**src/rtl/nibble_pkg.sv**
```systemverilog
// Shared constants and FSM encoding for the nibble playback block.
package nibble_pkg;

  localparam int NIBBLE_W = 4;

  typedef enum logic [1:0] {
    ST_IDLE = 2'd0,
    ST_SHOW = 2'd1,
    ST_GAP  = 2'd2
  } state_e;

  function automatic int max_int(input int a, input int b);
    return (a > b) ? a : b;
  endfunction

endpackage

```
**src/rtl/button_edge.sv**
```systemverilog
// Two-flop synchronizer plus registered rising-edge detector for a raw button.
module button_edge (
  input  logic clk,
  input  logic reset,
  input  logic btn,
  output logic pulse
);

  logic sync1_q, sync2_q, primed_q, armed_q, pulse_q;

  // armed_q only sets once a genuine low sample has been seen after reset,
  // so a button already held through reset cannot fake a press.
  always_ff @(posedge clk or posedge reset) begin
    if (reset) begin
      sync1_q  <= 1'b0;
      sync2_q  <= 1'b0;
      primed_q <= 1'b0;
      armed_q  <= 1'b0;
      pulse_q  <= 1'b0;
    end else begin
      sync1_q  <= btn;
      sync2_q  <= sync1_q;
      primed_q <= 1'b1;
      armed_q  <= armed_q | (primed_q & ~sync1_q);
      pulse_q  <= armed_q & sync1_q & ~sync2_q;
    end
  end

  assign pulse = pulse_q;

endmodule

```
**src/rtl/nibble_player.sv**
```systemverilog
// Plays an N-bit word MSB-first on two LEDs, each bit shown then blanked.
module nibble_player
  import nibble_pkg::*;
#(
  parameter int N          = NIBBLE_W,
  parameter int BIT_CYCLES = 100000000,
  parameter int GAP_CYCLES = 25000000
) (
  input  logic         clk,
  input  logic         reset,
  input  logic         start,
  input  logic [N-1:0] bus_in,
  output logic         led_zero,
  output logic         led_one,
  output logic         busy,
  output logic         done
);

  localparam int CW = $clog2(max_int(BIT_CYCLES, GAP_CYCLES)) + 1;
  localparam int RW = $clog2(N + 1);
  localparam logic [CW-1:0] BIT_LAST = CW'(BIT_CYCLES - 1);
  localparam logic [CW-1:0] GAP_LAST = CW'(GAP_CYCLES - 1);
  localparam logic [RW-1:0] REM_INIT = RW'(N);

  logic           pulse;
  state_e         state_q, state_d;
  logic [CW-1:0]  cnt_q, cnt_d;
  logic [RW-1:0]  rem_q, rem_d;
  logic [N-1:0]   shadow_q, shadow_d;
  logic           led_zero_q, led_zero_d;
  logic           led_one_q, led_one_d;
  logic           busy_q, busy_d;
  logic           done_q, done_d;

  button_edge u_btn (
    .clk   (clk),
    .reset (reset),
    .btn   (start),
    .pulse (pulse)
  );

  always_ff @(posedge clk or posedge reset) begin
    if (reset) begin
      state_q    <= ST_IDLE;
      cnt_q      <= '0;
      rem_q      <= '0;
      shadow_q   <= '0;
      led_zero_q <= 1'b0;
      led_one_q  <= 1'b0;
      busy_q     <= 1'b0;
      done_q     <= 1'b0;
    end else begin
      state_q    <= state_d;
      cnt_q      <= cnt_d;
      rem_q      <= rem_d;
      shadow_q   <= shadow_d;
      led_zero_q <= led_zero_d;
      led_one_q  <= led_one_d;
      busy_q     <= busy_d;
      done_q     <= done_d;
    end
  end

  always_comb begin
    state_d  = state_q;
    cnt_d    = cnt_q;
    rem_d    = rem_q;
    shadow_d = shadow_q;
    done_d   = 1'b0;
    unique case (state_q)
      ST_IDLE: begin
        // A pulse landing on the done cycle is dropped; a fresh press is needed.
        if (pulse && !done_q) begin
          shadow_d = bus_in;
          rem_d    = REM_INIT;
          cnt_d    = '0;
          state_d  = ST_SHOW;
        end
      end
      ST_SHOW: begin
        if (cnt_q == BIT_LAST) begin
          cnt_d    = '0;
          shadow_d = {shadow_q[N-2:0], 1'b0};
          rem_d    = rem_q - 1'b1;
          state_d  = ST_GAP;
        end else begin
          cnt_d = cnt_q + 1'b1;
        end
      end
      ST_GAP: begin
        if (cnt_q == GAP_LAST) begin
          cnt_d = '0;
          if (rem_q != '0) begin
            state_d = ST_SHOW;
          end else begin
            state_d = ST_IDLE;
            done_d  = 1'b1;
          end
        end else begin
          cnt_d = cnt_q + 1'b1;
        end
      end
      default: state_d = ST_IDLE;
    endcase
    // Outputs are registered from next state so they align with the state.
    led_one_d  = (state_d == ST_SHOW) &  shadow_d[N-1];
    led_zero_d = (state_d == ST_SHOW) & ~shadow_d[N-1];
    busy_d     = (state_d != ST_IDLE);
  end

  assign led_zero = led_zero_q;
  assign led_one  = led_one_q;
  assign busy     = busy_q;
  assign done     = done_q;

endmodule

```
**config.mk**
```make
export PLATFORM = ihp-sg13g2
export DESIGN_NAME = nibble_player
export DESIGN_NICKNAME = d
export VERILOG_FILES = /design/src/rtl/nibble_pkg.sv /design/src/rtl/button_edge.sv /design/src/rtl/nibble_player.sv
export SDC_FILE = /design/constraint.sdc
export NUM_CORES = 1
export LEC_CHECK = 0
export BUFFER_PORTS_ARGS = -buffer_cell sg13g2_buf_2
export CAP_MARGIN = 20
export CORE_MARGIN = 22
export CORE_UTILIZATION = 54
export CTS_CLUSTER_SIZE = 7
export DETAILED_ROUTE_END_ITERATION = 6
export PLACE_DENSITY = 0.83
export REMOVE_ABC_BUFFERS = 1
export SETUP_SLACK_MARGIN = 0.02
export SYNTH_ARGS = -nofsm -noshare
export SYNTH_HDL_FRONTEND = slang
export SYNTH_SLANG_ARGS = --single-unit
```
**constraint.sdc**
```tcl
create_clock -name clk -period 1.45 [get_ports clk]
set_clock_uncertainty 0.15 [all_clocks]
set_input_delay 0.145 -clock clk [delete_from_list [all_inputs] [get_ports clk]]
set_output_delay 0.145 -clock clk [all_outputs]
set_load 0.01 [all_outputs]
```
==> results of run 1 <==
## critical path, stage by stage, from the launching register on
cell and delay [ns]:
dfrbpq_1 0.19, nand3_1 0.15, nor4_2 0.23, nand4_1 0.20
a22oi_1 0.12, buf_2 0.14, buf_1 0.09, o21ai_1 0.07
a21o_1 0.13
## per-stage QoR
stage	setup TNS, ns	cells
2_1_floorplan	-2.76	244
3_3_place_gp	-0.294	330
3_5_place_dp	-1.52	330
4_1_cts	-0.514	356
5_1_grt	-3.49	364
6_report	-1.48	364
## registers in the layout, indices dropped and copies added (netlist names)
name,count
state_q,2
u_btn.pulse,1
busy,1
u_btn.primed_q,1
done,1
u_btn.sync1_q,1
shadow_q,4
u_btn.armed_q,1
rem_q,3
led_zero,1
u_btn.sync2_q,1
led_one,1
cnt_q,28
## placed cells by master (no fill, tap or decap), types with 7 or more instances in the layout
master,count
nor2_1,16
mux2_1,7
a21o_1,10
dfrbpq_1,40
and2_1,7
o21ai_1,24
nand2_1,16
nand3_1,18
inv_1,23
a22oi_1,8
nand4_1,8
buf_2,24
buf_1,68
buf_4,13
buf_8,9
## layout make-up
cell class,count,area share [%]
sequential,46,41.3
tie,1,0.132
inverter,21,2.08
multi-input combinational,176,34.8
clock buffer,9,2.38
timing repair buffer,109,19.1
clock inverter,2,0.198
## what timing repair did
item,4_1_cts,5_1_grt
hold endpoints to repair,4,0
setup endpoints to repair,27,37
resized for setup,15,30
cloned,0,0
setup buffers,12,11
hold buffers,4,0
pin swaps,24,19
## power groups by stage
stage          clock [uW]  sequential [uW]  combinational, uW
2_1_floorplan           0             1970                229
5_1_grt               552             1950                581
6_report              505             1940                536
3_5_place_dp            0             1960                472
3_3_place_gp            0             1950                450
4_1_cts               509             1940                509
## kinds of logic after synthesis
kind of cell / synth area share, %
buffers and inverters: 4.49
xor gates and xnor gates: 1.37
and+or+nand+nor: 25.9
AOI/OAI and AO/OA: 12.0
DFF: 53.1
other: 0.171
muxes: 2.99
## how the worst min path moves through the flow
| stage | endpoint | slack, ns | cells after the start | startpoint |
|---|---|---|---|---|
| 2_1_floorplan | u_btn.sync1_q | 0.03 | 0 | start |
| 4_1_cts | led_zero | 0.05 | 5 | bus_in[3] |
| 3_3_place_gp | u_btn.sync2_q | 0.05 | 0 | u_btn.sync1_q |
| 5_1_grt | u_btn.sync2_q | 0.08 | 0 | u_btn.sync1_q |
| 3_5_place_dp | u_btn.sync2_q | 0.06 | 0 | u_btn.sync1_q |
| 6_report | u_btn.sync2_q | 0.08 | 0 | u_btn.sync1_q |
## layer usage
metal / share of wire [%] / vias to the layer above / global-route usage, %
Metal5: 0 / - / 0
Metal4: 6.9 / 0 / 0.854
Metal3: 38 / 95 / 8.81
Metal1: - / 1153 / -
Metal2: 55 / 1011 / 17.1
==> results.json, run 1 <==
{
  "wirelength_mm": 8.34,
  "cts_tree": "built",
  "syn_inst": 250,
  "worstSetupEndpointType": "register",
  "intPower_uw": 2370,
  "worst-r2r-cell-count": 8,
  "maxCapViolCount": 0,
  "p_leak_uw": 0.179,
  "first_iter_violations": 167,
  "place_ws_ns": -0.113,
  "io_buffers": 10,
  "violations": "negative setup slack",
  "final_area_mm2": 0.00548,
  "drc": 0,
  "hpwl_mm": 5.81,
  "first_pass_iters": 4,
  "arrival_ns": 1.56,
  "grt_use_total_pct": 6.41,
  "swShare_pct": 20.4,
  "syn_area_mm2": 0.00425,
  "antenna_cells": 0,
  "cts.path.max_buffers": 2,
  "ant_nets": 0,
  "r2r_slack_ns": -0.14,
  "relSlewSlack_pct": 90.0,
  "yosysMostFrequentCell": "dfrbpq_1",
  "crit_path_max_fanout": 5,
  "rows": 23,
  "yosysUniqueCellTypes": 34,
  "status": "finished with violations",
  "irDropWorstVdd_mv": 3.61,
  "power.switching_uw": 607,
  "clk_pin_slew_ns": 0.05,
  "worstReg2RegStart": "cnt_q[13]",
  "ys_top_cells_by_area": "dfrbpq_1, o21ai_1, nand3_1",
  "clock_latency_ns": 0.23,
  "syn_area_per_cell_um2": 17.0,
  "cts.htree.levels": 3,
  "critPathKind": "reg -> reg",
  "nets": 371,
  "numCtsBuffers": 9,
  "pin_count": 11,
  "slew_violations": 0,
  "wl_metal3_mm": 3.16,
  "rsz0062_at_grt": "yes",
  "syn_to_final_growth_pct": 29.2,
  "clkPwrFrac_pct": 16.9,
  "vias_per_cell": 6.21,
  "synth_seq_cells": 46,
  "die-area_mm2": 0.0176,
  "worstPathRequired_ns": 1.42,
  "die_h_um": 133,
  "synth_top_cells_by_count": "dfrbpq_1, o21ai_1, inv_1",
  "hold_ws_ns": 0.0759,
  "crit_end": "cnt_q[24]",
  "multi_input_area_mm2": 0.00191,
  "dr_wl_metal4_um": 579,
  "antenna_found_initial": 0,
  "fmax_mhz": 629,
  "fp.coreArea_mm2": 0.00768,
  "p_comb_share_pct": 18.0,
  "synth_top_area_share_pct": 53.1,
  "cp-startpoint": "cnt_q[13]",
  "drive_gt1_share_pct": 20.9,
  "die_w_um": 133,
  "utilization_pct": 71.4,
  "cts_num_sinks": 46,
  "grt_max_degree": 9,
  "period_share_pct": 110,
  "report.final.setup_viol": 21,
  "first_global_vias": 2211,
  "drv_fanout": 0,
  "p_seq_share_pct": 65.1,
  "wire_per_inst_um": 22.9,
  "start_kind": "register",
  "synthFlopType": "dfrbpq_1",
  "grt_pass1_wl_mm": 12.8,
  "setup_slack_ns": -0.139,
  "grt_overflow": 0,
  "taps": 0,
  "yosysWarnings": 1,
  "total_power_uw": 2980,
  "root_buffer": "buf_4",
  "fill_cells": 319,
  "wl_metal2_mm": 4.61,
  "start_util_pct": 55.3,
  "seq_area_mm2": 0.00226,
  "synth_top_area_cell": "dfrbpq_1",
  "worst_pin_slew_ns": 0.251,
  "dpl_cell_area_mm2": 0.00490,
  "num_vias": 2259,
  "yosysSeqAreaShare_pct": 53.1,
  "gp_congestion": 0.480,
  "min_path_type": "reg -> reg",
  "report.final.hold_viol_count": 0,
  "fin_crit_ns": 1.59,
  "r2r-end": "cnt_q[24]",
  "p_per_area_mw_per_mm2": 543
}
Note: power is estimated with default switching activity, not from simulation.
==> inputs of run 2 (changes only) <==
CTS_CLUSTER_SIZE = 5   (was 7)
SYNTH_HIERARCHICAL = 1   (was default)
==> run 2 against run 1 <==
  * The flow still finishes with violations (negative setup slack)
  * Highest routed layer is now Metal5
  * Critical path type unchanged
  * Core utilization about the same
  * Flip-flop and latch count is the same
  * Sequential share of layout area fell by 0.37 points
  * Global-route usage increased by 0.20 points
  * Final cell count grew 3.8%
  * Hold slack worse by 0.014 ns
  * Total power increased by 1.0%
  * Largest cell class unchanged
  * Critical path depth unchanged
  * Largest power group unchanged
  * First-iteration DRC count is 7.8% higher
  * Synthesized area increased by 3.2%
  * Combinational power decreased by 6.5%
==> results.json, run 2 <==
{
  "cts.path.max_buffers": 2,
  "hpwl_mm": 6.28,
  "synthFlopType": "dfrbpq_1",
  "period_share_pct": 106,
  "worstPathCellList": "or4_1 -> buf_1 -> nor4_2 -> nand4_1 -> buf_2 -> nand2_2 -> and3_2 -> nor2_1",
  "vias_per_cell": 6.64,
  "ant_nets": 0,
  "start_kind": "register",
  "cp-startpoint": "cnt_q[17]",
  "pin_count": 11,
  "cts.htree.levels": 3,
  "final_area_mm2": 0.00557,
  "crit_path_max_fanout": 7,
  "syn_inst": 263,
  "final_cell_mix": "buf_1, dfrbpq_1, buf_2, nand2_1, inv_1",
  "rsz0062_at_grt": "yes",
  "io_buffers": 10,
  "worst_pin_slew_ns": 0.258,
  "numCtsBuffers": 9,
  "fp.coreArea_mm2": 0.00780,
  "min_path_type": "in -> async",
  "cts_num_sinks": 46,
  "grt_use_total_pct": 6.62,
  "syn_area_per_cell_um2": 16.7,
  "fin_crit_ns": 1.54,
  "start_util_pct": 56.1,
  "dpl_cell_area_mm2": 0.00490,
  "critPathKind": "reg -> reg",
  "first_pass_iters": 5,
  "nets": 385,
  "top_regs": "cnt_q (28), shadow_q (4), rem_q (3)",
  "antenna_found_initial": 0,
  "p_per_area_mw_per_mm2": 540,
  "setup_slack_ns": -0.0929,
  "synth_top_cells_by_count": "dfrbpq_1, nand2_1, nor2_1",
  "wirelength_mm": 9.90,
  "num_vias": 2509,
  "die-area_mm2": 0.0180,
  "cp_top_family": "simple AND/OR/NAND/NOR gates",
  "synth_top_area_share_pct": 51.4,
  "fmax_mhz": 648,
  "cts_tree": "built",
  "first_global_vias": 2179,
  "worstSetupEndpointType": "register",
  "maxCapViolCount": 0,
  "largest_reg_flops": 28,
  "ys_top_cells_by_area": "dfrbpq_1, nand2_1, nor2_1",
  "mostFrequentLayoutCell": "buf_1",
  "status": "finished with violations",
  "slew_violations": 0,
  "drc": 0,
  "clock_latency_ns": 0.23,
  "gp_congestion": 0.498,
  "grt_max_degree": 9,
  "grt_pass1_wl_mm": 13.1,
  "wire_per_inst_um": 26.2,
  "synth_top_area_cell": "dfrbpq_1",
  "yosysMostFrequentCell": "dfrbpq_1",
  "violations": "negative setup slack",
  "yosysSeqAreaShare_pct": 51.4,
  "rows": 23,
  "irDropWorstVdd_mv": 5.99,
  "relSlewSlack_pct": 89.7,
  "worstPathRequired_ns": 1.41,
  "drive_gt1_share_pct": 25.1,
  "root_buffer": "buf_4",
  "p_leak_uw": 0.183,
  "antenna_cells": 0,
  "worst-r2r-cell-count": 8,
  "utilization_pct": 71.4,
  "synth_seq_cells": 46,
  "r2r_slack_ns": -0.09,
  "yosysWarnings": 4,
  "syn_area_mm2": 0.00438,
  "yosysUniqueCellTypes": 33,
  "crit_buf_inv": 2,
  "first_iter_violations": 180,
  "worstReg2RegStart": "cnt_q[17]",
  "r2r-end": "cnt_q[18]",
  "grt_overflow": 0,
  "die_h_um": 134,
  "taps": 0,
  "clk_pin_slew_ns": 0.05,
  "slowest_delay_ns": 0.24,
  "report.final.setup_viol": 24,
  "largest_register": "cnt_q",
  "report.final.hold_viol_count": 0,
  "drv_fanout": 0,
  "syn_to_final_growth_pct": 27.2,
  "arrival_ns": 1.50,
  "die_w_um": 134,
  "hold_ws_ns": 0.0621,
  "cp_slowest_cell": "or4_1"
}
-- run 2: cell families after synthesis --
group | after synthesis | synth area share [%]
other | 1 | 0.166
buffers and inverters | 25 | 4.68
muxes | 6 | 2.48
DFF | 46 | 51.4
AOI/OAI and AO/OA | 38 | 8.86
and+or+nand+nor | 134 | 28.1
xor gates and xnor gates | 13 | 4.31
-- run 2: worst max path at each step --
| stage | cells after the start | to | slack, ns |
|---|---|---|---|
| 5_1_grt | 8 | rem_q[2] | -0.18 |
| 3_3_place_gp | 6 | cnt_q[14] | -0.07 |
| 6_report | 8 | cnt_q[18] | -0.09 |
| 2_1_floorplan | 6 | cnt_q[18] | -0.10 |
| 4_1_cts | 6 | cnt_q[14] | 0.02 |
| 3_5_place_dp | 5 | led_zero | -0.09 |
-- run 2: repair_timing --
action / in CTS / in global routing
hold buffers: 4 / 0
setup buffers: 7 / 20
cloned: 0 / 0
resized for setup: 12 / 49
hold endpoints to repair: 4 / 0
pin swaps: 9 / 37
endpoints found under the setup margin: 29 / 34
-- run 2: area by class of cell --
class,instances,area (um^2)
clock buffer,9,131
clock inverter,2,10.9
fill,307,2230
inverter,20,114
multi-input combinational,191,2080
sequential,46,2280
tie,1,7.26
timing repair buffer,109,947
-- run 2: metal layers --
layer / part of all wire, % / GRT usage [%] / wire [um]
Metal2: 51 / 17.4 / 5000
Metal3: 39 / 9.69 / 3860
Metal5: 0.50 / 0 / 50
Metal4: 10 / 0.477 / 995
-- run 2: power by group --
part,internal (uW),switching [uW]
Clock,233,288
Sequential,1930,60.7
Combinational,198,302
Total,2360,651
-- run 2: per-stage QoR --
step / setup WS (ns) / total power, uW / std cells / TNS (ns)
6_report: -0.0929 / 3010 / 378 / -1.29
5_1_grt: -0.177 / 3110 / 378 / -2.68
4_1_cts: 0.0184 / 2930 / 359 / 0
2_1_floorplan: -0.100 / 2210 / 258 / -0.431
3_3_place_gp: -0.0716 / 2380 / 337 / -0.654
3_5_place_dp: -0.0891 / 2400 / 337 / -0.946
==> inputs of run 3 (changes only) <==
BUFFER_PORTS_ARGS = default   (was -buffer_cell sg13g2_buf_2)
CORE_UTILIZATION = 56   (was 54)
DONT_BUFFER_PORTS = 1   (was default)
PLACE_DENSITY = 0.84   (was 0.83)
==> run 3 against run 2 <==
  * The flow still finishes with violations (negative setup slack)
  * Core utilization increased by 2.7 points
  * Routed wire length down 2.8%
  * Via count fell by 1.1%
  * Critical path depth decreased by 1
  * Global-route usage grew 0.18 points
  * Total power about the same
  * Final area rose by 2.2%
  * Maximum frequency is 3.0% higher
  * Non-clock buffer count rose by 9
  * Die area down 2.4%
==> results.json, run 3 (same netlist as run 2, synthesis figures left out) <==
{
  "seq_area_mm2": 0.00227,
  "slew_violations": 0,
  "grt_pass1_wl_mm": 13.4,
  "fmax_mhz": 667,
  "hold_ws_ns": 0.0967,
  "setup_slack_ns": -0.0486,
  "rsz0062_at_grt": "yes",
  "slowest_delay_ns": 0.24,
  "violations": "negative setup slack",
  "power.switching_uw": 617,
  "worst_pin_slew_ns": 0.270,
  "io_buffers": 0,
  "grt_use_total_pct": 6.80,
  "first_iter_violations": 189,
  "vias_per_cell": 6.41,
  "multi_input_area_mm2": 0.00208,
  "relSlewSlack_pct": 89.2,
  "numCtsBuffers": 9,
  "report.final.hold_viol_count": 0,
  "grt_overflow": 0,
  "intPower_uw": 2390,
  "critPathKind": "reg -> reg",
  "mostFrequentLayoutCell": "buf_1",
  "ant_nets": 0,
  "root_buffer": "buf_4",
  "clkPwrFrac_pct": 16.5,
  "drc": 0,
  "first_global_vias": 2202,
  "p_comb_share_pct": 16.9,
  "start_kind": "register",
  "first_pass_iters": 5,
  "p_seq_share_pct": 66.5,
  "place_ws_ns": -0.178,
  "cp_slowest_cell": "or4_1",
  "die_h_um": 132,
  "drive_gt1_share_pct": 23.0,
  "syn_to_final_growth_pct": 30.0,
  "drv_fanout": 0,
  "worstPathCellList": "or4_1 -> nor3_2 -> nand4_1 -> buf_1 -> nand2_1 -> and3_2 -> nor2_1",
  "min_path_type": "reg -> reg",
  "cts.path.max_buffers": 2,
  "fin_crit_ns": 1.50,
  "top_regs": "cnt_q (28), shadow_q (4), rem_q (3)",
  "wirelength_mm": 9.63,
  "cts.htree.levels": 3,
  "largest_reg_flops": 28,
  "fill_cells": 301,
  "irDropWorstVdd_mv": 5.01,
  "die_w_um": 132,
  "p_leak_uw": 0.167,
  "start_util_pct": 57.1,
  "wire_per_inst_um": 24.9,
  "cts_num_sinks": 46,
  "cts_tree": "built",
  "antenna_cells": 0,
  "worstPathRequired_ns": 1.41,
  "period_share_pct": 103,
  "hpwl_mm": 6.32,
  "status": "finished with violations",
  "report.final.setup_viol": 16,
  "final_cell_mix": "buf_1, dfrbpq_1, nand2_1, inv_1",
  "pin_count": 11,
  "cp_top_family": "simple AND/OR/NAND/NOR gates",
  "antenna_found_initial": 0,
  "rows": 23,
  "swShare_pct": 20.5,
  "worstSetupEndpointType": "register",
  "fp.coreArea_mm2": 0.00768,
  "crit_buf_inv": 1,
  "largest_register": "cnt_q",
  "taps": 0,
  "clock_latency_ns": 0.23,
  "grt_max_degree": 9,
  "die-area_mm2": 0.0175,
  "arrival_ns": 1.46,
  "gp_congestion": 0.496,
  "clk_pin_slew_ns": 0.05,
  "nets": 394,
  "maxCapViolCount": 0,
  "crit_path_max_fanout": 7,
  "num_vias": 2481,
  "p_per_area_mw_per_mm2": 528
}
-- run 3: changes by cell type in the layout (fill, tap and decap cells not counted), moves of 3 or more --
cell	change
buf_8	+3
dfrbpq_1	+4
buf_1	+13
dfrbpq_2	-4
buf_2	-11
-- run 3: worst register-to-register path, stage by stage, from the launching register on --
cell and delay [ns]:
dfrbpq_2 0.20, or4_1 0.24, nor3_2 0.10, nand4_1 0.20
buf_1 0.12, nand2_1 0.06, and3_2 0.24, nor2_1 0.07
-- run 3: worst paths after layout --
| kind | from | end | slack (ns) | cells past startpoint |
|---|---|---|---|---|
| min in group asynchronous | reset | cnt_q[14] | 0.14 | 2 |
| hold reg to reg | u_btn/sync1_q | u_btn/sync2_q | 0.1 | 0 |
| setup / recovery | cnt_q[8] | cnt_q[22] | -0.05 | 7 |
| setup reg to reg | cnt_q[8] | cnt_q[22] | -0.05 | 7 |
| max in group asynchronous | reset | u_btn/pulse | 0.75 | 2 |
| hold / removal | u_btn/sync1_q | u_btn/sync2_q | 0.1 | 0 |
-- run 3: stage by stage --
step | cells | instance area (um^2) | util (%) | setup TNS [ns] | power, uW
2_1_floorplan | 258 | 4290 | - | -0.431 | 2210
5_1_grt | 387 | 5700 | 74.2 | -2.15 | 3120
4_1_cts | 371 | 5350 | 69.7 | -0.00853 | 2920
3_3_place_gp | 342 | 4930 | 64.2 | -0.739 | 2380
3_5_place_dp | 342 | 4930 | 64.2 | -2.63 | 2410
6_report | 387 | 5700 | 74.2 | -0.340 | 3010
-- run 3: area by class of cell --
| class | count | area share [%] |
|---|---|---|
| inverter | 20 | 2.01 |
| sequential | 46 | 39.9 |
| multi-input combinational | 191 | 36.6 |
| clock inverter | 2 | 0.191 |
| tie | 1 | 0.127 |
| clock buffer | 9 | 2.29 |
| timing repair buffer | 118 | 18.9 |
-- run 3: per-layer routing --
layer	wire [um]	vias up	GRT usage (%)	share of wire (%)
Metal5	56	-	0	0.58
Metal4	1150	10	0.215	12
Metal3	3470	177	9.56	36
Metal2	4950	1087	18.6	51
Metal1	-	1207	-	-
-- run 3: timing repair --
action                                  4_1_cts  5_1_grt
hold endpoints to repair                     10        0
endpoints found under the setup margin       28       32
pin swaps                                    20       31
gates resized for setup                      17       43
hold buffers                                  6        0
setup buffers                                12       17
-- run 3: power groups by stage --
stage	clock, uW	sequential [uW]	combinational [uW]
2_1_floorplan	0	2010	206
3_3_place_gp	0	2000	383
3_5_place_dp	0	2000	405
4_1_cts	506	1990	433
5_1_grt	551	2010	560
6_report	498	2000	509
